The PDK used here is ASAP7 with modified .lib files: the timing, capacitance and power values were changed, while the .lef, .gds and wire RC files are unchanged. All results below are for the modified .lib, and differ from what the original PDK gives.

===== config.mk =====
export PLATFORM = asap7
export DESIGN_NAME = hazard_fwd_unit
export DESIGN_NICKNAME = d
export VERILOG_FILES = /design/src/rtl/hazard_fwd_unit.sv
export SDC_FILE = /design/constraint.sdc
export NUM_CORES = 1
export LEC_CHECK = 0
export BC_NLDM_LIB_FILES = /design/modified/asap7sc7p5t_AO_RVT_FF_nldm_211120.lib /design/modified/asap7sc7p5t_INVBUF_RVT_FF_nldm_220122.lib /design/modified/asap7sc7p5t_OA_RVT_FF_nldm_211120.lib /design/modified/asap7sc7p5t_SIMPLE_RVT_FF_nldm_211120.lib /design/modified/asap7sc7p5t_SEQ_RVT_FF_nldm_220123.lib
export BUFFER_PORTS_ARGS = -buffer_cell BUFx2_ASAP7_75t_R
export CORE_MARGIN = 1.2
export CORE_UTILIZATION = 40
export CORNER = BC
export CTS_CLUSTER_SIZE = 12
export DETAILED_ROUTE_END_ITERATION = 6
export PLACE_DENSITY = 0.66
export SLEW_MARGIN = 20
export SYNTH_ARGS = -nofsm -noshare
export SYNTH_HDL_FRONTEND = slang
export SYNTH_SLANG_ARGS = --single-unit

===== constraint.sdc =====
# times in ps, capacitances in fF
create_clock -name clk_i -period 250 [get_ports clk_i]
set_clock_uncertainty 20 [all_clocks]
set_input_delay 50 -clock clk_i [delete_from_list [all_inputs] [get_ports clk_i]]
set_output_delay 50 -clock clk_i [all_outputs]
set_load 1 [all_outputs]

===== src/rtl/hazard_fwd_unit.sv =====
// Forwarding and load-use hazard unit for the 5-stage RV32I pipeline.
// Shadows EX/MEM/WB destination state and drives registered EX operand selects.
//
// Ports:
//   clk_i, rst_n_i        clock, async active-low reset
//   hold_i                global freeze of all state (memory wait)
//   id_*                  decoded ID-stage instruction fields
//   ex_flush_i            taken branch/jump in EX, kills IF and ID
//   stall_o               combinational load-use stall (hold PC, IF/ID; bubble EX)
//   fwd_a_o, fwd_b_o      registered EX operand selects
//                         00 = regfile, 01 = EX/MEM result, 10 = MEM/WB data
//   stall_cnt_o,          perf counters, present only when HAZARD_PERF_EN
//   flush_cnt_o           is defined
//
// Build option: `define HAZARD_PERF_EN adds the stall/flush counters.

module hazard_fwd_unit #(
    parameter int REG_AW = 5,
    parameter int CNT_W  = 32
) (
    input  logic              clk_i,
    input  logic              rst_n_i,
    input  logic              hold_i,
    input  logic              id_valid_i,
    input  logic [REG_AW-1:0] id_rs1_i,
    input  logic [REG_AW-1:0] id_rs2_i,
    input  logic              id_rs1_used_i,
    input  logic              id_rs2_used_i,
    input  logic [REG_AW-1:0] id_rd_i,
    input  logic              id_regwrite_i,
    input  logic              id_memread_i,
    input  logic              ex_flush_i,
    output logic              stall_o,
    output logic [1:0]        fwd_a_o,
`ifdef HAZARD_PERF_EN
    output logic [1:0]        fwd_b_o,
    output logic [CNT_W-1:0]  stall_cnt_o,
    output logic [CNT_W-1:0]  flush_cnt_o
`else
    output logic [1:0]        fwd_b_o
`endif
);

    localparam logic [1:0] FWD_RF = 2'b00;
    localparam logic [1:0] FWD_EX = 2'b01;
    localparam logic [1:0] FWD_WB = 2'b10;

    // shadow pipeline state
    logic              ex_v;
    logic              ex_rw;
    logic              ex_mr;
    logic [REG_AW-1:0] ex_rd;
    logic              mem_v;
    logic              mem_rw;
    logic [REG_AW-1:0] mem_rd;
    logic              wb_v;
    logic              wb_rw;
    logic [REG_AW-1:0] wb_rd;

    logic              lu;
    logic              bubble;
    logic              rs1_ex;
    logic              rs1_mem;
    logic              rs2_ex;
    logic              rs2_mem;
    logic [1:0]        fwd_a_d;
    logic [1:0]        fwd_b_d;

    // a live writer of a non-zero register r
    function automatic logic prod(
        input logic              v,
        input logic              rw,
        input logic [REG_AW-1:0] rd,
        input logic [REG_AW-1:0] r
    );
        return v & rw & (rd == r) & (r != '0);
    endfunction

    assign rs1_ex  = prod(ex_v, ex_rw, ex_rd, id_rs1_i);
    assign rs2_ex  = prod(ex_v, ex_rw, ex_rd, id_rs2_i);
    assign rs1_mem = prod(mem_v, mem_rw, mem_rd, id_rs1_i);
    assign rs2_mem = prod(mem_v, mem_rw, mem_rd, id_rs2_i);

    // load in EX whose result the ID instruction needs next cycle
    assign lu = id_valid_i & ex_mr & ex_v & ex_rw
              & (ex_rd != '0)
              & ((id_rs1_used_i & (ex_rd == id_rs1_i))
               | (id_rs2_used_i & (ex_rd == id_rs2_i)));

    // a flush kills the stalled consumer anyway, so it takes priority
    assign stall_o = lu & ~ex_flush_i;
    assign bubble  = lu | ex_flush_i;

    // youngest producer (EX) beats the older one (MEM)
    always_comb begin
        fwd_a_d = FWD_RF;
        fwd_b_d = FWD_RF;
        if (id_valid_i & ~bubble) begin
            if (id_rs1_used_i) begin
                if (rs1_ex) begin
                    fwd_a_d = FWD_EX;
                end else if (rs1_mem) begin
                    fwd_a_d = FWD_WB;
                end
            end
            if (id_rs2_used_i) begin
                if (rs2_ex) begin
                    fwd_b_d = FWD_EX;
                end else if (rs2_mem) begin
                    fwd_b_d = FWD_WB;
                end
            end
        end
    end

    always_ff @(posedge clk_i or negedge rst_n_i) begin
        if (!rst_n_i) begin
            ex_v    <= 1'b0;
            ex_rw   <= 1'b0;
            ex_mr   <= 1'b0;
            ex_rd   <= '0;
            mem_v   <= 1'b0;
            mem_rw  <= 1'b0;
            mem_rd  <= '0;
            wb_v    <= 1'b0;
            wb_rw   <= 1'b0;
            wb_rd   <= '0;
            fwd_a_o <= FWD_RF;
            fwd_b_o <= FWD_RF;
        end else if (!hold_i) begin
            wb_v    <= mem_v;
            wb_rw   <= mem_rw;
            wb_rd   <= mem_rd;
            mem_v   <= ex_v;
            mem_rw  <= ex_rw;
            mem_rd  <= ex_rd;
            ex_v    <= id_valid_i & ~bubble;
            ex_rw   <= id_regwrite_i;
            ex_mr   <= id_memread_i;
            ex_rd   <= id_rd_i;
            fwd_a_o <= fwd_a_d;
            fwd_b_o <= fwd_b_d;
        end
    end

`ifdef HAZARD_PERF_EN
    always_ff @(posedge clk_i or negedge rst_n_i) begin
        if (!rst_n_i) begin
            stall_cnt_o <= '0;
            flush_cnt_o <= '0;
        end else if (!hold_i) begin
            if (stall_o) begin
                stall_cnt_o <= stall_cnt_o + 1'b1;
            end
            if (ex_flush_i) begin
                flush_cnt_o <= flush_cnt_o + 1'b1;
            end
        end
    end
`endif

    // WB shadow is a debug view; these checks keep it honest
    a_cfg: assert property (
        @(posedge clk_i) CNT_W >= 1
    );

    a_no_sel3: assert property (
        @(posedge clk_i) disable iff (!rst_n_i)
        (fwd_a_o != 2'b11) && (fwd_b_o != 2'b11)
    );

    a_wb_shift: assert property (
        @(posedge clk_i) disable iff (!rst_n_i)
        !hold_i |=> (wb_v == $past(mem_v))
                 && (wb_rw == $past(mem_rw))
                 && (wb_rd == $past(mem_rd))
    );

endmodule

===== asap7_excerpts/config.mk =====
# From asap7/config.mk (excerpt)
# The design's config.mk overrides what is set with ?=.
export DONT_USE_CELLS          = *x1p*_ASAP7* *xp*_ASAP7*
export DONT_USE_CELLS          += SDF* ICG*
export IO_PLACER_H             ?= M4
export IO_PLACER_V             ?= M5
export PLACE_DENSITY ?= 0.60
export MIN_ROUTING_LAYER       ?= M2
export MIN_CLK_ROUTING_LAYER   ?= M4
export MAX_ROUTING_LAYER       ?= M7

===== asap7_excerpts/tech.lef =====
# From asap7/lef/asap7_tech_1x_201209.lef (excerpt)
LAYER M1
  TYPE ROUTING ;
  DIRECTION VERTICAL ;
  PITCH 0.036 ;
  WIDTH 0.018 ;
END M1
LAYER M2
  TYPE ROUTING ;
  DIRECTION HORIZONTAL ;
  WIDTH 0.018 ;
  PITCH 0.045 0.036 ;
END M2
LAYER M3
  TYPE ROUTING ;
  DIRECTION VERTICAL ;
  PITCH 0.036 ;
  WIDTH 0.018 ;
END M3
LAYER M4
  TYPE ROUTING ;
  DIRECTION HORIZONTAL ;
  PITCH 0.048 ;
  WIDTH 0.024 ;
END M4
LAYER M5
  TYPE ROUTING ;
  DIRECTION VERTICAL ;
  PITCH 0.048 ;
  WIDTH 0.024 ;
END M5
LAYER M6
  TYPE ROUTING ;
  DIRECTION HORIZONTAL ;
  PITCH 0.064 ;
  WIDTH 0.032 ;
END M6
LAYER M7
  TYPE ROUTING ;
  DIRECTION VERTICAL ;
  PITCH 0.064 ;
  WIDTH 0.032 ;
  TYPE ROUTING ;
  DIRECTION VERTICAL ;
END M7
# From asap7/lef/asap7sc7p5t_28_R_1x_220121a.lef (excerpt)
SITE asap7sc7p5t
  CLASS CORE ;
  SIZE 0.054 BY 0.270 ;
END asap7sc7p5t

===== asap7_excerpts/setRC.tcl =====
# From asap7/setRC.tcl (excerpt)
# kohm/um and fF/um, for estimates until the routed wires are extracted.
set_layer_rc -layer M2 -resistance 4.62311E-02 -capacitance 1.84542E-01
set_layer_rc -layer M3 -resistance 3.63251E-02 -capacitance 1.53955E-01
set_layer_rc -layer M4 -resistance 2.03083E-02 -capacitance 1.89434E-01
set_layer_rc -layer M5 -resistance 1.93005E-02 -capacitance 1.71593E-01
set_layer_rc -layer M6 -resistance 1.18619E-02 -capacitance 1.76146E-01
set_layer_rc -layer M7 -resistance 1.25311E-02 -capacitance 1.47030E-01
set_wire_rc -signal -resistance 3.23151E-02 -capacitance 1.73323E-01
set_wire_rc -clock -resistance 5.13971E-02 -capacitance 1.44549E-01

===== asap7_excerpts/modified/cells.lib =====
/* modified .lib (not the original values) */
/* Excerpt of the modified library that the flow read. It holds, for a selection of cell families,
   the type with the most instances after synthesis (run 1). Some cells of the worst setup path
   after synthesis (run 1) are included. Delay tables are given for some arcs of that path, cut to
   the rows and columns near its slews and loads. Where several tables fit an arc's edges, the
   slowest sets its delay; tables that set no delay on this path are left out. The other tables are
   samples, cut to their first index points. Units and nominal conditions, the same in each file,
   are given once. Everything else is left out. */
/* /design/modified/asap7sc7p5t_AO_RVT_FF_nldm_211120.lib (modified) */
library (asap7sc7p5t_AO_RVT_FF_nldm_211120) {
  delay_model : table_lookup;
  capacitive_load_unit (1,ff);
  leakage_power_unit : "1pW";
  time_unit : "1ps";
  voltage_unit : "1V";
  nom_voltage : 0.77;
  lu_table_template (delay_template_7x7_x1) {
    variable_1 : input_net_transition;
    variable_2 : total_output_net_capacitance;
  }
  cell (AO21x1_ASAP7_75t_R) {
    area : 0.08748;
    leakage_power () {
      value : 125.483;
    }
    pin (Y) {
      direction : output;
      function : "(A1 * A2) + (B)";
      max_capacitance : 46.08;
    }
    pin (A1) {
      direction : input;
      capacitance : 0.78741;
      rise_capacitance : 0.78741;
      fall_capacitance : 0.776728;
    }
    pin (A2) {
      direction : input;
      capacitance : 0.8054;
      rise_capacitance : 0.8054;
      fall_capacitance : 0.805181;
    }
    pin (B) {
      direction : input;
      capacitance : 0.805768;
      rise_capacitance : 0.796059;
      fall_capacitance : 0.805768;
    }
  }
  cell (AOI22x1_ASAP7_75t_R) {
    area : 0.1458;
    pin (Y) {
      direction : output;
      function : "(!A1 * !B1) + (!A1 * !B2) + (!A2 * !B1) + (!A2 * !B2)";
      max_capacitance : 46.08;
      timing () {
        related_pin : "A2";
        timing_sense : negative_unate;
        timing_type : combinational;
        when : "(A1 * !B1 * B2)";
        cell_fall (delay_template_7x7_x1) {
          index_1 ("20, 40");
          index_2 ("0.72, 1.44, 2.88");
          values ( \
            "8.39498, 10.395, 13.6642", \
            "10.4229, 13.0088, 17.3246" \
          );
        }
      }
    }
    pin (A1) {
      direction : input;
      capacitance : 1.52262;
      rise_capacitance : 1.52262;
      fall_capacitance : 1.50104;
    }
    pin (A2) {
      direction : input;
      capacitance : 1.6954;
      rise_capacitance : 1.6954;
      fall_capacitance : 1.69485;
    }
    pin (B1) {
      direction : input;
      capacitance : 1.40105;
      rise_capacitance : 1.40012;
      fall_capacitance : 1.40105;
    }
    pin (B2) {
      direction : input;
      capacitance : 1.58567;
      rise_capacitance : 1.56712;
      fall_capacitance : 1.58567;
    }
  }
}
/* /design/modified/asap7sc7p5t_INVBUF_RVT_FF_nldm_220122.lib (modified) */
library (asap7sc7p5t_INVBUF_RVT_FF_nldm_211120) {
  lu_table_template (delay_template_7x7_x1) {
    variable_1 : input_net_transition;
    variable_2 : total_output_net_capacitance;
  }
  cell (BUFx2_ASAP7_75t_R) {
    area : 0.0729;
    leakage_power () {
      value : 206.139;
    }
    pin (Y) {
      direction : output;
      function : "A";
      max_capacitance : 92.16;
      timing () {
        related_pin : "A";
        timing_sense : positive_unate;
        timing_type : combinational;
        cell_rise (delay_template_7x7_x1) {
          index_1 ("5, 10");
          index_2 ("1.44, 2.88");
          values ( \
            "10.0097, 11.8137", \
            "11.2125, 13.0119" \
          );
        }
      }
    }
    pin (A) {
      direction : input;
      capacitance : 0.773236;
      rise_capacitance : 0.773236;
      fall_capacitance : 0.772786;
    }
  }
  cell (INVx1_ASAP7_75t_R) {
    area : 0.04374;
    leakage_power () {
      value : 83.1713;
    }
    pin (Y) {
      direction : output;
      function : "!A";
      max_capacitance : 46.08;
      timing () {
        related_pin : "A";
        timing_sense : negative_unate;
        timing_type : combinational;
        cell_rise (delay_template_7x7_x1) {
          index_1 ("5, 10");
          index_2 ("0.72, 1.44");
          values ( \
            "5.35398, 7.38976", \
            "6.87759, 9.12331" \
          );
        }
      }
    }
    pin (A) {
      direction : input;
      capacitance : 0.902505;
      rise_capacitance : 0.902455;
      fall_capacitance : 0.902505;
    }
  }
}
/* /design/modified/asap7sc7p5t_OA_RVT_FF_nldm_211120.lib (modified) */
library (asap7sc7p5t_OA_RVT_FF_nldm_211120) {
  lu_table_template (delay_template_7x7_x1) {
    variable_1 : input_net_transition;
    variable_2 : total_output_net_capacitance;
  }
  power_lut_template (power_template_7x7_x1) {
    variable_1 : input_transition_time;
    variable_2 : total_output_net_capacitance;
  }
  cell (OA21x2_ASAP7_75t_R) {
    area : 0.10206;
    leakage_power () {
      value : 331.5;
    }
    pin (Y) {
      direction : output;
      function : "(A1 * B) + (A2 * B)";
      max_capacitance : 92.16;
      timing () {
        related_pin : "A1";
        timing_sense : positive_unate;
        timing_type : combinational;
        cell_rise (delay_template_7x7_x1) {
          index_1 ("5, 10");
          index_2 ("1.44, 2.88");
          values ( \
            "11.5195, 13.3833", \
            "12.5959, 14.4601" \
          );
        }
      }
      internal_power () {
        related_pin : "B";
        when : "(!A1 * A2)";
        rise_power (power_template_7x7_x1) {
          index_1 ("5, 10, 20");
          index_2 ("1.44, 2.88, 5.76");
          values ( \
            "0.214467, 0.224392, 0.235452", \
            "0.208639, 0.217906, 0.229553", \
            "0.203942, 0.210572, 0.214657" \
          );
        }
      }
    }
    pin (A1) {
      direction : input;
      capacitance : 0.649275;
      rise_capacitance : 0.640626;
      fall_capacitance : 0.649275;
    }
    pin (A2) {
      direction : input;
      capacitance : 0.680915;
      rise_capacitance : 0.680915;
      fall_capacitance : 0.680842;
    }
    pin (B) {
      direction : input;
      capacitance : 0.668137;
      rise_capacitance : 0.668137;
      fall_capacitance : 0.660715;
    }
  }
}
/* /design/modified/asap7sc7p5t_SIMPLE_RVT_FF_nldm_211120.lib (modified) */
library (asap7sc7p5t_SIMPLE_RVT_FF_nldm_250407) {
  lu_table_template (delay_template_7x7) {
    variable_1 : input_net_transition;
    variable_2 : total_output_net_capacitance;
  }
  power_lut_template (power_template_7x7) {
    variable_1 : input_transition_time;
    variable_2 : total_output_net_capacitance;
  }
  cell (AND2x2_ASAP7_75t_R) {
    area : 0.08748;
    cell_leakage_power : 234.871;
    leakage_power () {
      value : 234.871;
    }
    pin (Y) {
      direction : output;
      function : "(A * B)";
      max_capacitance : 92.16;
    }
    pin (A) {
      direction : input;
      capacitance : 0.639046;
      rise_capacitance : 0.639046;
      fall_capacitance : 0.626287;
    }
    pin (B) {
      direction : input;
      capacitance : 0.652022;
      rise_capacitance : 0.651037;
      fall_capacitance : 0.652022;
    }
  }
  cell (AND5x1_ASAP7_75t_R) {
    area : 0.11664;
    pin (Y) {
      direction : output;
      function : "(A * B * C * D * E)";
      max_capacitance : 368.64;
      timing () {
        related_pin : "E";
        timing_sense : positive_unate;
        timing_type : combinational;
        cell_rise (delay_template_7x7) {
          index_1 ("5, 10");
          index_2 ("5.76, 11.52, 23.04");
          values ( \
            "44.123, 60.3543, 91.4368", \
            "44.7751, 61.005, 92.0948" \
          );
        }
      }
    }
    pin (A) {
      direction : input;
      capacitance : 0.639333;
      rise_capacitance : 0.637223;
      fall_capacitance : 0.639333;
    }
    pin (B) {
      direction : input;
      capacitance : 0.588774;
      rise_capacitance : 0.588774;
      fall_capacitance : 0.577326;
    }
    pin (C) {
      direction : input;
      capacitance : 0.587177;
      rise_capacitance : 0.587177;
      fall_capacitance : 0.574709;
    }
    pin (D) {
      direction : input;
      capacitance : 0.586814;
      rise_capacitance : 0.586814;
      fall_capacitance : 0.573661;
    }
    pin (E) {
      direction : input;
      capacitance : 0.633258;
      rise_capacitance : 0.633258;
      fall_capacitance : 0.619124;
    }
  }
  cell (NAND2x1_ASAP7_75t_R) {
    area : 0.08748;
    cell_leakage_power : 119.757;
    leakage_power () {
      value : 119.757;
    }
    pin (Y) {
      direction : output;
      function : "(!A) + (!B)";
      max_capacitance : 46.08;
      timing () {
        related_pin : "A";
        timing_sense : negative_unate;
        timing_type : combinational;
        cell_rise (delay_template_7x7) {
          index_1 ("5, 10");
          index_2 ("0.72, 1.44");
          values ( \
            "5.27336, 6.6349", \
            "6.38791, 7.75758" \
          );
        }
      }
    }
    pin (A) {
      direction : input;
      capacitance : 1.57531;
      rise_capacitance : 1.57531;
      fall_capacitance : 1.52615;
    }
    pin (B) {
      direction : input;
      capacitance : 1.5776;
      rise_capacitance : 1.57525;
      fall_capacitance : 1.5776;
    }
  }
  cell (NOR2x1_ASAP7_75t_R) {
    area : 0.08748;
    cell_leakage_power : 94.9569;
    leakage_power () {
      value : 94.9569;
    }
    pin (Y) {
      direction : output;
      function : "(!A * !B)";
      max_capacitance : 46.08;
      timing () {
        related_pin : "B";
        timing_sense : negative_unate;
        timing_type : combinational;
        cell_rise (delay_template_7x7) {
          index_1 ("5, 10, 20, 40");
          index_2 ("0.72, 1.44");
          values ( \
            "5.91331, 7.85603", \
            "7.27724, 9.3358", \
            "9.02756, 11.7835", \
            "11.3725, 14.9547" \
          );
        }
      }
    }
    pin (A) {
      direction : input;
      capacitance : 1.28554;
      rise_capacitance : 1.24225;
      fall_capacitance : 1.28554;
    }
    pin (B) {
      direction : input;
      capacitance : 1.30294;
      rise_capacitance : 1.30294;
      fall_capacitance : 1.30063;
    }
  }
  cell (OR4x1_ASAP7_75t_R) {
    area : 0.10206;
    cell_leakage_power : 99.0206;
    leakage_power () {
      value : 99.0206;
    }
    pin (Y) {
      direction : output;
      function : "(A) + (B) + (C) + (D)";
      max_capacitance : 46.08;
    }
    pin (A) {
      direction : input;
      capacitance : 0.952549;
      rise_capacitance : 0.952549;
      fall_capacitance : 0.950301;
    }
    pin (B) {
      direction : input;
      capacitance : 0.889785;
      rise_capacitance : 0.873109;
      fall_capacitance : 0.889785;
    }
    pin (C) {
      direction : input;
      capacitance : 0.887884;
      rise_capacitance : 0.869516;
      fall_capacitance : 0.887884;
    }
    pin (D) {
      direction : input;
      capacitance : 0.914142;
      rise_capacitance : 0.894172;
      fall_capacitance : 0.914142;
    }
  }
  cell (OR5x2_ASAP7_75t_R) {
    area : 0.13122;
    pin (Y) {
      direction : output;
      function : "(A) + (B) + (C) + (D) + (E)";
      max_capacitance : 92.16;
      timing () {
        related_pin : "C";
        timing_sense : positive_unate;
        timing_type : combinational;
        cell_fall (delay_template_7x7) {
          index_1 ("5, 10, 20, 40");
          index_2 ("2.88, 5.76, 11.52");
          values ( \
            "26.3589, 30.0807, 36.0703", \
            "26.9911, 30.7115, 36.7182", \
            "28.1501, 31.8713, 37.8648", \
            "30.4273, 34.1468, 40.1573" \
          );
        }
      }
    }
    pin (A) {
      direction : input;
      capacitance : 0.822531;
      rise_capacitance : 0.822531;
      fall_capacitance : 0.820355;
    }
    pin (B) {
      direction : input;
      capacitance : 0.757687;
      rise_capacitance : 0.741205;
      fall_capacitance : 0.757687;
    }
    pin (C) {
      direction : input;
      capacitance : 0.754803;
      rise_capacitance : 0.737319;
      fall_capacitance : 0.754803;
    }
    pin (D) {
      direction : input;
      capacitance : 0.754623;
      rise_capacitance : 0.736053;
      fall_capacitance : 0.754623;
    }
    pin (E) {
      direction : input;
      capacitance : 0.815484;
      rise_capacitance : 0.795847;
      fall_capacitance : 0.815484;
    }
  }
  cell (TIEHIx1_ASAP7_75t_R) {
    area : 0.04374;
    cell_leakage_power : 1.87672;
    leakage_power () {
      value : 1.87672;
    }
    pin (H) {
      direction : output;
      function : "1";
    }
  }
  cell (XNOR2x2_ASAP7_75t_R) {
    area : 0.16038;
    cell_leakage_power : 308.73;
    leakage_power () {
      value : 308.73;
    }
    pin (Y) {
      direction : output;
      function : "(A * B) + (!A * !B)";
      max_capacitance : 92.16;
      internal_power () {
        related_pin : "B";
        rise_power (power_template_7x7) {
          index_1 ("5, 10");
          index_2 ("1.44, 2.88, 5.76");
          values ( \
            "1.84501, 1.87413, 1.89884", \
            "1.82739, 1.85476, 1.88099" \
          );
        }
      }
    }
    pin (A) {
      direction : input;
      capacitance : 1.43938;
      rise_capacitance : 1.43085;
      fall_capacitance : 1.43938;
    }
    pin (B) {
      direction : input;
      capacitance : 1.34907;
      rise_capacitance : 1.34907;
      fall_capacitance : 1.22123;
    }
  }
  cell (XOR2x2_ASAP7_75t_R) {
    area : 0.16038;
    pin (Y) {
      direction : output;
      function : "(A * !B) + (!A * B)";
      max_capacitance : 92.16;
      timing () {
        related_pin : "A";
        timing_sense : non_unate;
        timing_type : combinational;
        cell_rise (delay_template_7x7) {
          index_1 ("20, 40, 80");
          index_2 ("1.44, 2.88");
          values ( \
            "24.5237, 26.8672", \
            "27.9359, 30.2609", \
            "32.9408, 35.2721" \
          );
        }
      }
    }
    pin (A) {
      direction : input;
      capacitance : 1.32445;
      rise_capacitance : 1.2219;
      fall_capacitance : 1.32445;
    }
    pin (B) {
      direction : input;
      capacitance : 1.43871;
      rise_capacitance : 1.43871;
      fall_capacitance : 1.43002;
    }
  }
}
/* /design/modified/asap7sc7p5t_SEQ_RVT_FF_nldm_220123.lib (modified) */
library (asap7sc7p5t_SEQ_RVT_FF_nldm_220123) {
  lu_table_template (delay_template_7x7) {
    variable_1 : input_net_transition;
    variable_2 : total_output_net_capacitance;
  }
  power_lut_template (passive_power_template_7x1) {
    variable_1 : input_transition_time;
  }
  cell (DFFASRHQNx1_ASAP7_75t_R) {
    area : 0.37908;
    leakage_power () {
      value : 301.26;
    }
    pin (QN) {
      direction : output;
      function : "IQN";
      max_capacitance : 46.08;
      timing () {
        related_pin : "CLK";
        timing_sense : non_unate;
        timing_type : rising_edge;
        cell_fall (delay_template_7x7) {
          index_1 ("5, 10");
          index_2 ("1.44, 2.88, 5.76, 11.52");
          values ( \
            "44.0804, 50.9647, 61.465, 78.399", \
            "45.7559, 52.641, 63.1381, 80.0715" \
          );
        }
      }
    }
    pin (CLK) {
      direction : input;
      capacitance : 0.704413;
      rise_capacitance : 0.704413;
      fall_capacitance : 0.704141;
      internal_power () {
        when : "(!D * !RESETN * !SETN * !QN)";
        rise_power (passive_power_template_7x1) {
          index_1 ("5, 10, 20");
          values ( \
            "0.3345, 0.32966, 0.324972" \
          );
        }
      }
    }
    pin (D) {
      direction : input;
      capacitance : 0.872801;
      rise_capacitance : 0.872801;
      fall_capacitance : 0.868715;
    }
    pin (RESETN) {
      direction : input;
      capacitance : 1.12407;
      rise_capacitance : 1.12407;
      fall_capacitance : 1.12042;
    }
    pin (SETN) {
      direction : input;
      capacitance : 1.63024;
      rise_capacitance : 1.62695;
      fall_capacitance : 1.63024;
    }
    ff (IQN,IQNN) {
      clear : "!SETN";
      clocked_on : "CLK";
      next_state : "!D";
      preset : "!RESETN";
    }
  }
}

(results with the modified .lib)
Cells and area after synthesis (run 1), for the excerpt's cell types
{ "synth_cell_usage": {"columns": ["cell", "n", "total_area_um2"], "rows": [
  ["DFFASRHQNx1", 19, 7.203],
  ["INVx1", 15, 0.656],
  ["XNOR2x2", 10, 1.604],
  ["XOR2x2", 10, 1.604],
  ["AND2x2", 8, 0.700],
  ["NAND2x1", 8, 0.700],
  ["OA21x2", 7, 0.714],
  ["AO21x1", 6, 0.525],
  ["OR4x1", 4, 0.408],
  ["NOR2x1", 4, 0.350],
  ["AND5x1", 3, 0.350],
  ["BUFx2", 2, 0.146],
  ["AOI22x1", 1, 0.146],
  ["OR5x2", 1, 0.131],
  ["TIEHIx1", 1, 0.044],
  ["other types (5)", 11, 1.225],
  ["all cells", 110, 16.505]
]} }

Cell delays on the worst setup path before layout (run 1)
OpenSTA, ideal clock, no wires.
{ "synth_path_start": {"path_kind": "flip-flop to output port", "launch_clk_at_ps": 0.0} }
{ "synth_arcs": {"columns": ["cell", "pins", "edges", "in_slew_ps", "output_load_fF", "arc_delay_ps", "out_arrival_ps"], "rows": [
  ["DFFASRHQNx1", "CLK to QN", "rise to fall", 0.0, 4.17, 54.0, 54.0],
  ["XOR2x2", "A to Y", "fall to rise", 35.9, 0.63, 25.9, 79.9],
  ["AND5x1", "E to Y", "rise to rise", 6.3, 2.33, 34.6, 114.6],
  ["AOI22x1", "A2 to Y", "rise to fall", 21.9, 0.75, 8.7, 123.3],
  ["OR5x2", "C to Y", "fall to fall", 12.0, 4.89, 29.8, 153.1],
  ["NOR2x1", "B to Y", "fall to rise", 15.2, 1.00, 9.1, 162.2]
]} }
{ "synth_capture": {"arrival_time_ps": 162.2, "t_required_ps": 180.0, "setup_slack_ps": 17.8} }

(results with the modified .lib)
==> key figures, run 1 <==
Synthesis
  • Cells after Synth: 110
  • Sequential share of the synthesized area: a little over two fifths
  • Most used DFF post-synth: DFFASRHQNx1
  • Top cells by count, synth: DFFASRHQNx1 (19), INVx1 (15), XNOR2x2 (10), XOR2x2 (10)
  • Post-Syn Area per Cell: 0.150 um^2
  • Most common cell in the netlist: DFFASRHQNx1
  • Fraction of post-synthesis cell area in the top cell type by area: between 40 and 50%
  • Unique cell type count in the Yosys netlist: 20
  • Synth area leaders: DFFASRHQNx1 (44%), XNOR2x2 (9.7%), XOR2x2 (9.7%)
  • YS warnings: 1
  • Synth area leader: DFFASRHQNx1
  • Netlist Area Pre-Place: approximately 17 um^2
  • Synthesized flop and latch total: 19
  • Async SR Flop Fraction: between 90% and 100%

Detailed routing
  • Wl on M2: 122 um
  • DR vias/cell: 5.73
  • Initial drt markers: 23
  • Drt pass-1 iters: 2
  • DRC: 0
  • M4 wire length: roughly 30 um
  • DR WL/cell: about 1.6 um
  • Final WL: about 340 um
  • Vias: around 1.2k
  • Final antenna-violating net count: 0
  • Routed M3 length: approximately 160 um

Global routing
  • Layer with the highest usage: M3
  • M3 Track Usage GR: a little under an eighth
  • Grt M2 use: around 11%
  • GR Overflow Total: 0
  • Pin count of the biggest net entering global routing: 26
  • Gr usage total: 5.67%
  • First-pass GRT wire length: about 560 um
  • M4 Track Usage GR: ~1.6%
  • Vias in the first global route: 1,257

Finish
  • Final instance area: approximately 22 um^2
  • Layout net count: between 150 and 200
  • Share of cells above drive strength 1: a little under half
  • Area Growth Syn to Fin: 33.1%
  • Fin cells: roughly 210
  • Fillers: about 220
  • N_diodes: 0

Critical path
  • Biggest fanout along the worst timing path: 4
  • Crit start category: flop
  • Crit. End Element: output port
  • CP arrival: approximately 200 ps
  • Worst EP required: around 180 ps
  • Kind of critical path: reg -> out

Placement
  • Port bufs: 28
  • Detailed placement HPWL: 269 um
  • Placed cell count: about 200
  • GPL Wtd Cong: about 0.51
  • Dpl cell area: ~21 um^2

STA
  • RSZ-0062 raised after global routing: true
  • Final Cycle Share: 107%
  • Crit path time final: 268 ps
  • Final setup fails: 1
  • Max Freq: around 3700 MHz
  • Slew @ Worst Pin: 63.7 ps
  • Relative slew slack: roughly four fifths
  • PnR worst setup slack: -17.8 ps
  • Final hold violations: 0
  • Slew Viols, Final: 0
  • Hold_ws: between 1.5 and 2 ps

Die
  • Core ar.: 39.6 um^2
  • IO Count: 29
  • Die X: approximately 8.8 um
  • Die Span Y: between 8 and 9 um
  • Die Area: 77.8 um^2
  • Initial Util: 41.7%
  • Cell Rows: 23

Job
  • Max-cap violations: 0

Pwr
  • Power Density: ~13,000 nW/um^2
  • Total chip power: around 0.28 mW
  • P_leak: 23.2 nW
  • Peak supply drop: 0.00416 V

Clock tree
  • CTS tree: done
  • Sink Count: 19
  • H-Tree Depth: 1
  • Root buffer cell: BUFx2
  • CTS Buf Count: 3
  • Clock transition at path regs: 24 ps
  • Hold buffers post-CTS: 0
  • Clock buffer depth: 2
  • Latest clock arrival within the worst-skew pair: 29 ps

Outcome
  • Status: complete, but fails checks
  • Violated checks: setup timing

Min path
  • HP Class: in -> async
worst paths after layout:
path / startpoint / to / slack [ps] / cells past startpoint
max: ex_rd[3] / stall_o / -18 / 7
min: rst_n_i / fwd_a_o[0] / 2 / 1
max reg2reg: ex_rd[3] / fwd_a_o[1] / 43 / 7
min reg2reg: ex_mr / ex_mr / 21 / 1
max in group asynchronous: rst_n_i / mem_rd[4] / 194 / 1
min in group clk_i: id_memread_i / ex_mr / 2 / 3
worst max-delay path, stage by stage (launching register included):
cell and delay (ps):
DFFASRHQNx1 47, BUFx3 15, XOR2x2 22, AND5x2 31, AOI22x1 8, OR5x2 25, NOR2x1 8, BUFx3 10
through the flow:
| stage | setup TNS (ps) | worst slack (ps) | utilization, % |
|---|---|---|---|
| 2_1_floorplan | 0 | 17.8 | - |
| 3_3_place_gp | 0 | 5.87 | 52.8 |
| 3_5_place_dp | 0 | 5.45 | 52.8 |
| 4_1_cts | -24.3 | -24.3 | 55.1 |
| 5_1_grt | -23.0 | -23.0 | 55.5 |
| 6_report | -17.8 | -17.8 | 55.5 |
area by class of cell:
cell class / count / area [um^2] / area share, %
well taps: 46 / 1.34 / 6.10
tie cells: 19 / 0.831 / 3.78
repair buffers: 37 / 2.84 / 12.9
flip-flops and latches: 19 / 7.20 / 32.8
inverters: 15 / 0.656 / 2.99
clock buffers: 4 / 0.292 / 1.33
multi-input cells: 73 / 8.81 / 40.1
cells by family (layout without fill, tap and decap cells):
family,count (synthesis),count (layout),share of synthesized area [%]
other cells,1,19,0.265
flops,19,19,43.6
xor+xnor,20,20,19.4
buf+inv,17,56,4.86
compound gates,20,20,12.8
simple gates,33,33,19.0
what timing repair did:
item,in CTS,in global routing
setup buffers,3,2
setup endpoints to repair,1,1
gates resized for setup,3,0
pin swaps,4,4
report_power, final:
part / leakage, nW / internal [mW] / switching [mW] / total (mW)
registers: 3.40 / 0.0955 / 0.0113 / 0.107
logic: 19.4 / 0.0651 / 0.0420 / 0.107
clock network: 0.412 / 0.0216 / 0.0456 / 0.0672
total: 23.2 / 0.182 / 0.0988 / 0.281
cells in the final DEF, fill, tap and decap left out:
master       synthesis  layout
AO21x1               6       6
NAND2x1              8       8
OA21x2               7       7
XOR2x2              10      10
DFFASRHQNx1         19      19
AO22x2               1       1
OR5x1                2       2
XNOR2x2             10      10
BUFx3                0      10
TIEHIx1              1      19
AND5x1               3       1
AOI22x1              1       1
AND3x1               3       3
OAI21x1              1       1
BUFx2                2      31
OR5x2                1       1
OR4x1                4       4
AO32x1               4       4
NOR2x1               4       4
INVx1               15      15
AND5x2               0       2
AND2x2               8       8
routing by layer:
metal  up-vias  part of all wire, %
M1         465                    -
M2         676                   36
M3          60                   48
M4          19                  8.9
M5           0                  6.5
M6           0                    0
M7           -                    0
state kept, by name, summed over array words and instances (netlist names):
name	flops
ex_rd	5
mem_rd	5
ex_rw	1
mem_v	1
fwd_b_o	2
mem_rw	1
fwd_a_o	2
ex_mr	1
ex_v	1
Note: power is estimated with default switching activity, not from simulation.
==> run 2: changes to the inputs <==
Settings changed: MAX_ROUTING_LAYER set to M5.
(results with the modified .lib)
==> key figures, run 2 (synthesis gave the netlist of run 1 again) <==
Critical path
  • Crit. End Element: output port
  • Worst setup path endpoint: stall_o
  • Crit start category: flop
  • Crit path from: ex_rd[3]
  • RR Startpoint: ex_rd[3]
  • Reg-to-Reg End: fwd_a_o[1]
  • R2r setup slk: 44 ps (about the same)
  • Kind of critical path: reg -> out
  • Biggest fanout along the worst timing path: 4 (unchanged)
  • CP arrival: 197 ps (about the same)
  • Worst EP required: 180 ps (about the same)
  • R2R cell count: 7 (unchanged)

STA
  • Slew @ Worst Pin: 64.0 ps (+0.233 ps)
  • Final Cycle Share: 107% (-0.25 points)
  • RSZ-0062 raised after global routing: true
  • Setup TNS: -17.2 ps (+0.616 ps)
  • Final hold violations: 0 (unchanged)
  • Slew Viols, Final: 0 (unchanged)
  • Max Freq: 3740 MHz (+0.23%)
  • Final setup fails: 1 (unchanged)
  • Relative slew slack: 80.0% (about the same)
  • Crit path time final: 267 ps (-0.616 ps)
  • PnR worst setup slack: -17.2 ps (+0.616 ps)

Global routing
  • GR Overflow Total: 0 (unchanged)
  • First-pass GRT wire length: 560 um (+0.18%)
  • Vias in the first global route: 1,269 (+0.95%)
  • Pin count of the biggest net entering global routing: 26 (unchanged)
  • Gr usage total: 7.38% (+1.7 points)

Placement
  • Port bufs: 28 (unchanged)
  • Placed cell count: 204 (unchanged)
  • GPL Wtd Cong: 0.573 (+11%)
  • Detailed placement HPWL: 272 um (+1.1%)

Finish
  • Commonest cells after routing, fill and taps aside: BUFx2 (31), DFFASRHQNx1 (19), TIEHIx1 (19), INVx1 (15), BUFx3 (12)
  • Area Growth Syn to Fin: 34.2%
  • Footprint of the multi-input gates: 8.81 um^2 (unchanged)
  • Share of cells above drive strength 1: 48.5% (+0.62 points)
  • Finished Core Util: 56.0% (+0.44 points)
  • N_diodes: 0 (unchanged)
  • Layout net count: 194 (+1.0%)
  • Biggest regs: ex_rd: 5 flops, mem_rd: 5 flops
  • Register area: 7.20 um^2 (unchanged)
  • Most common cell after layout, fill and taps aside: BUFx2
  • Fillers: 242 (+13%)
  • Fin cells: 215 (+0.94%)

Detailed routing
  • Final antenna-violating net count: 0 (unchanged)
  • Drt pass-1 iters: 3 (+1)
  • DR vias/cell: 5.54 (-3.3%)
  • Final WL: 340 um (+0.89%)
  • Initial drt markers: 29 (+26%)
  • DR WL/cell: 1.58 um (about the same)
  • Vias: 1,191 (-2.4%)
  • DRC: 0 (unchanged)

Clock tree
  • Clock transition at path regs: 24 ps (about the same)
  • H-Tree Depth: 1 (unchanged)
  • CTS Buf Count: 3 (unchanged)
  • Root buffer cell: BUFx2
  • Sink Count: 19 (unchanged)
  • CTS tree: done
  • Clock buffer depth: 2 (unchanged)
  • Hold buffers post-CTS: 0 (unchanged)
  • Latest clock arrival within the worst-skew pair: 29 ps (about the same)

Pwr
  • P_leak: 23.6 nW (+1.5%)
  • Peak supply drop: 0.00385 V (-7.5%)
  • Power Density: 12,800 nW/um^2 (-0.12%)

Outcome
  • Violated checks: setup timing
  • Status: complete, but fails checks

Min path
  • HP Class: in -> async

Job
  • Max-cap violations: 0 (unchanged)

Die
  • Cell Rows: 23 (unchanged)
  • Initial Util: 41.7% (unchanged)
  • Die X: 8.82 um (unchanged)
  • Die Span Y: 8.82 um (unchanged)
  • Die Area: 77.8 um^2 (unchanged)
  • IO Count: 29 (unchanged)
  • Core ar.: 39.6 um^2 (unchanged)
## run 2: how the worst min path moves through the flow
stage / end / slack (ps) / cells after the start
floorplan: ex_mr / 12 / 0
global placement: ex_mr / 21 / 1
detailed placement: ex_mr / 23 / 1
CTS: fwd_b_o[1] / 2 / 1
global route: fwd_b_o[1] / 0.7 / 1
finish: fwd_b_o[0] / 1 / 1
## run 2: final cells by class
cell class | instances | share of cell area (%)
Tap cell | 46 | 6.06
Multi-Input combinational cell | 73 | 39.8
Sequential cell | 19 | 32.5
Clock buffer | 4 | 1.32
Tie cell | 19 | 3.75
Timing Repair Buffer | 39 | 13.6
Inverter | 15 | 2.96
## run 2: stage by stage
stage	hold WS [ps]	total power [mW]	setup slack [ps]	cell area, um^2
after floorplan	11.6	0.186	17.8	17.3
after global placement	20.7	0.208	5.86	20.9
after detailed placement	22.6	0.209	5.37	20.9
after CTS	1.68	0.281	-24.4	21.9
after global routing	0.655	0.292	-22.2	22.1
final	1.49	0.283	-17.2	22.1
## run 2: report_power, final
group          switching [mW]  internal [mW]  leakage [nW]  total [mW]
Sequential             0.0114         0.0955          3.40       0.107
Clock                  0.0455         0.0216         0.412      0.0671
Combinational          0.0425         0.0664          19.8       0.109
Total                  0.0993          0.184          23.6       0.283
## run 2: worst max-delay path, stage by stage, from the launching register on
cell	delay, ps
DFFASRHQNx1	47
BUFx3	15
XOR2x2	22
AND5x2	31
AOI22x1	9
OR5x2	25
NOR2x1	8
BUFx3	10
## run 2: timing repair
action / CTS / global route
hold endpoints to repair: 0 / 0
pin swaps: 4 / 4
resized for setup: 3 / 0
endpoints found under the setup margin: 1 / 1
setup buffers: 4 / 3
## run 2: layer usage
metal	track usage (%)	vias up	wire length (um)
M1	-	469	-
M2	11.3	638	122
M3	12.0	68	169
M4	1.16	16	25
M5	3.09	0	22
M6	-	0	0
M7	-	-	0
==> run 3: changes to the inputs <==
Settings changed: CORE_MARGIN 1.2 to not set.
Clock period 250 ps to 280 ps, I/O delays scaled along.
(results with the modified .lib)
==> key figures, run 3 (synthesis gave the netlist of run 1 again) <==
Critical path
  • Family with the most delay on the worst path: flip-flops
  • RR Startpoint: ex_rd[4]
  • Crit-path slowest cell: DFFASRHQNx1
  • R2r setup slk: 74 ps (+30 ps)
  • Kind of critical path: reg -> out
  • Biggest fanout along the worst timing path: 4 (unchanged)
  • CP arrival: 201 ps (+4 ps)
  • R2R cell count: 6 (-1)
  • Crit start category: flop
  • Worst EP required: 204 ps (+24 ps)
  • Crit path largest cell delay: 64 ps (+18 ps)
  • Crit. End Element: output port
  • CP bufs+invs: 1 (-1)
  • Reg-to-Reg End: fwd_b_o[1]
  • Sequence of cells on the critical path: XOR2x2, AND5x2, AOI22x1, OR5x2, NOR2x1, BUFx3

Outcome
  • Status: complete, no violations

Die
  • Die X: 8.42 um (-4.5%)
  • Die Span Y: 8.42 um (-4.5%)
  • Core ar.: 39.6 um^2 (unchanged)
  • Cell Rows: 23 (unchanged)
  • Die Area: 70.9 um^2 (-8.9%)
  • Initial Util: 41.7% (unchanged)
  • IO Count: 29 (unchanged)

Detailed routing
  • Wl on M2: 124 um (+1.6%)
  • Final WL: 316 um (-7.1%)
  • DR WL/cell: 1.50 um (-4.8%)
  • M4 wire length: 17 um (-32%)
  • Top layer in use: M5
  • Initial drt markers: 1 (-97%)
  • Vias: 1,175 (-1.3%)
  • Drt pass-1 iters: 2 (-1)
  • DR vias/cell: 5.60 (+1.0%)
  • Final antenna-violating net count: 0 (unchanged)
  • DRC: 0 (unchanged)
  • Routed M3 length: 150 um (-11%)

Pwr
  • Peak supply drop: 0.00394 V (+2.2%)
  • Sw frac: 33.1% (-2.0 points)
  • Power Density: 12,300 nW/um^2 (-3.3%)
  • Comb pwr share: 34.3% (-4.2 points)
  • Clk pwr share: 30.2% (+6.5 points)
  • Int Pwr: 0.181 mW (-1.6%)
  • Flop pwr share: 35.5% (-2.3 points)
  • P_leak: 23.2 nW (-1.7%)
  • Net switching power: 0.0895 mW (-9.9%)

STA
  • Max Freq: between 3000 and 4000 MHz
  • Final hold violations: 0 (unchanged)
  • PnR worst setup slack: 2.54 ps (+19.8 ps)
  • Slew Viols, Final: 0 (unchanged)
  • Slew @ Worst Pin: 66.4 ps (+2.42 ps)
  • Hold_ws: 5.78 ps (+4.30 ps)
  • Relative slew slack: 79.3% (-0.76 points)
  • Crit path time final: 277 ps
  • Final Cycle Share: between 90% and 100%
  • RSZ-0062 raised after global routing: true
  • Final setup fails: 0 (-1)

Finish
  • Area Growth Syn to Fin: 32.5%
  • Final instance area: 21.9 um^2 (-1.3%)
  • Share of cells above drive strength 1: 47.0% (-1.6 points)
  • Finished Core Util: 55.3% (-0.70 points)
  • N_diodes: 0 (unchanged)
  • Fin cells: 210 (-2.3%)
  • Commonest cells after routing, fill and taps aside: BUFx2 (30), DFFASRHQNx1 (19), TIEHIx1 (19), INVx1 (15)
  • Biggest regs: ex_rd: 5 flops, mem_rd: 5 flops
  • Fillers: 215 (-11%)
  • Layout net count: 189 (-2.6%)
  • Most common cell after layout, fill and taps aside: BUFx2

Job
  • Max-cap violations: 0 (unchanged)

Placement
  • Dpl cell area: 20.6 um^2 (-1.3%)
  • GPL Wtd Cong: 0.553 (-3.5%)
  • Pre-CTS WS: 18.2 ps (+12.9 ps)
  • Placed cell count: 201 (-1.5%)
  • Port bufs: 28 (unchanged)
  • Detailed placement HPWL: 249 um (-8.3%)

Min path
  • HP Class: in -> async

Clock tree
  • Sink Count: 19 (unchanged)
  • Root buffer cell: BUFx2
  • H-Tree Depth: 1 (unchanged)
  • Latest clock arrival within the worst-skew pair: 29 ps (about the same)
  • Clock transition at path regs: 26 ps (+2 ps)
  • Hold buffers post-CTS: 0 (unchanged)
  • CTS tree: done
  • Clock buffer depth: 2 (unchanged)
  • CTS Buf Count: 3 (unchanged)

Global routing
  • GR Overflow Total: 0 (unchanged)
  • Gr usage total: 7.68% (+0.29 points)
  • Pin count of the biggest net entering global routing: 26 (unchanged)
  • Vias in the first global route: 1,124 (-11%)
  • First-pass GRT wire length: 514 um (-8.2%)
==> run 3: repair_timing <==
action	in CTS	in global routing
setup buffers	2	3
setup endpoints to repair	1	1
hold endpoints to repair	0	0
pin swaps	5	2
gates cloned	0	0
resized for setup	3	0
==> run 3: through the flow <==
| stage | setup TNS, ps | total power [mW] |
|---|---|---|
| 2_1_floorplan | 0 | 0.166 |
| 3_3_place_gp | 0 | 0.184 |
| 3_5_place_dp | 0 | 0.185 |
| 4_1_cts | -1.88 | 0.269 |
| 5_1_grt | -1.57 | 0.277 |
| 6_report | 0 | 0.270 |
==> run 3: power by group through the flow <==
stage	clock network [mW]	logic, mW	registers [mW]
floorplan	0	0.0670	0.0994
global placement	0	0.0834	0.101
detailed placement	0	0.0840	0.101
CTS	0.0825	0.0881	0.0982
global route	0.0847	0.0954	0.0965
finish	0.0815	0.0927	0.0959
==> run 3: worst reg2reg max path: stages (launching register included) <==
cell and delay (ps):
DFFASRHQNx1 64, XOR2x2 29, AND5x2 25, AOI22x1 9, OR5x2 25, BUFx3 14, AO32x1 19
==> run 3: worst max path at each step <==
stage | from | end | slack [ps] | cells past startpoint
2_1_floorplan | ex_rd[4] | stall_o | 42 | 5
3_3_place_gp | id_rs2_i[4] | stall_o | 19 | 7
3_5_place_dp | id_rs2_i[4] | stall_o | 18 | 7
4_1_cts | ex_rd[0] | stall_o | -2 | 6
5_1_grt | ex_rd[4] | stall_o | -2 | 6
6_report | ex_rd[4] | stall_o | 3 | 6
==> run 3: layout make-up <==
class,instances,area [um^2],area share (%)
tie,19,0.831,3.80
sequential,19,7.20,32.9
timing repair buffer,34,2.58,11.8
inverter,15,0.656,3.00
clock buffer,4,0.452,2.07
tap,46,1.34,6.13
multi-input combinational,73,8.81,40.3
==> run 3: metal layers <==
metal | vias to the layer above | GRT usage [%]
M1 | 459 | -
M2 | 633 | 12.8
M3 | 64 | 11.6
M4 | 19 | 1.26
M5 | 0 | 3.21
M6 | 0 | -
M7 | - | -
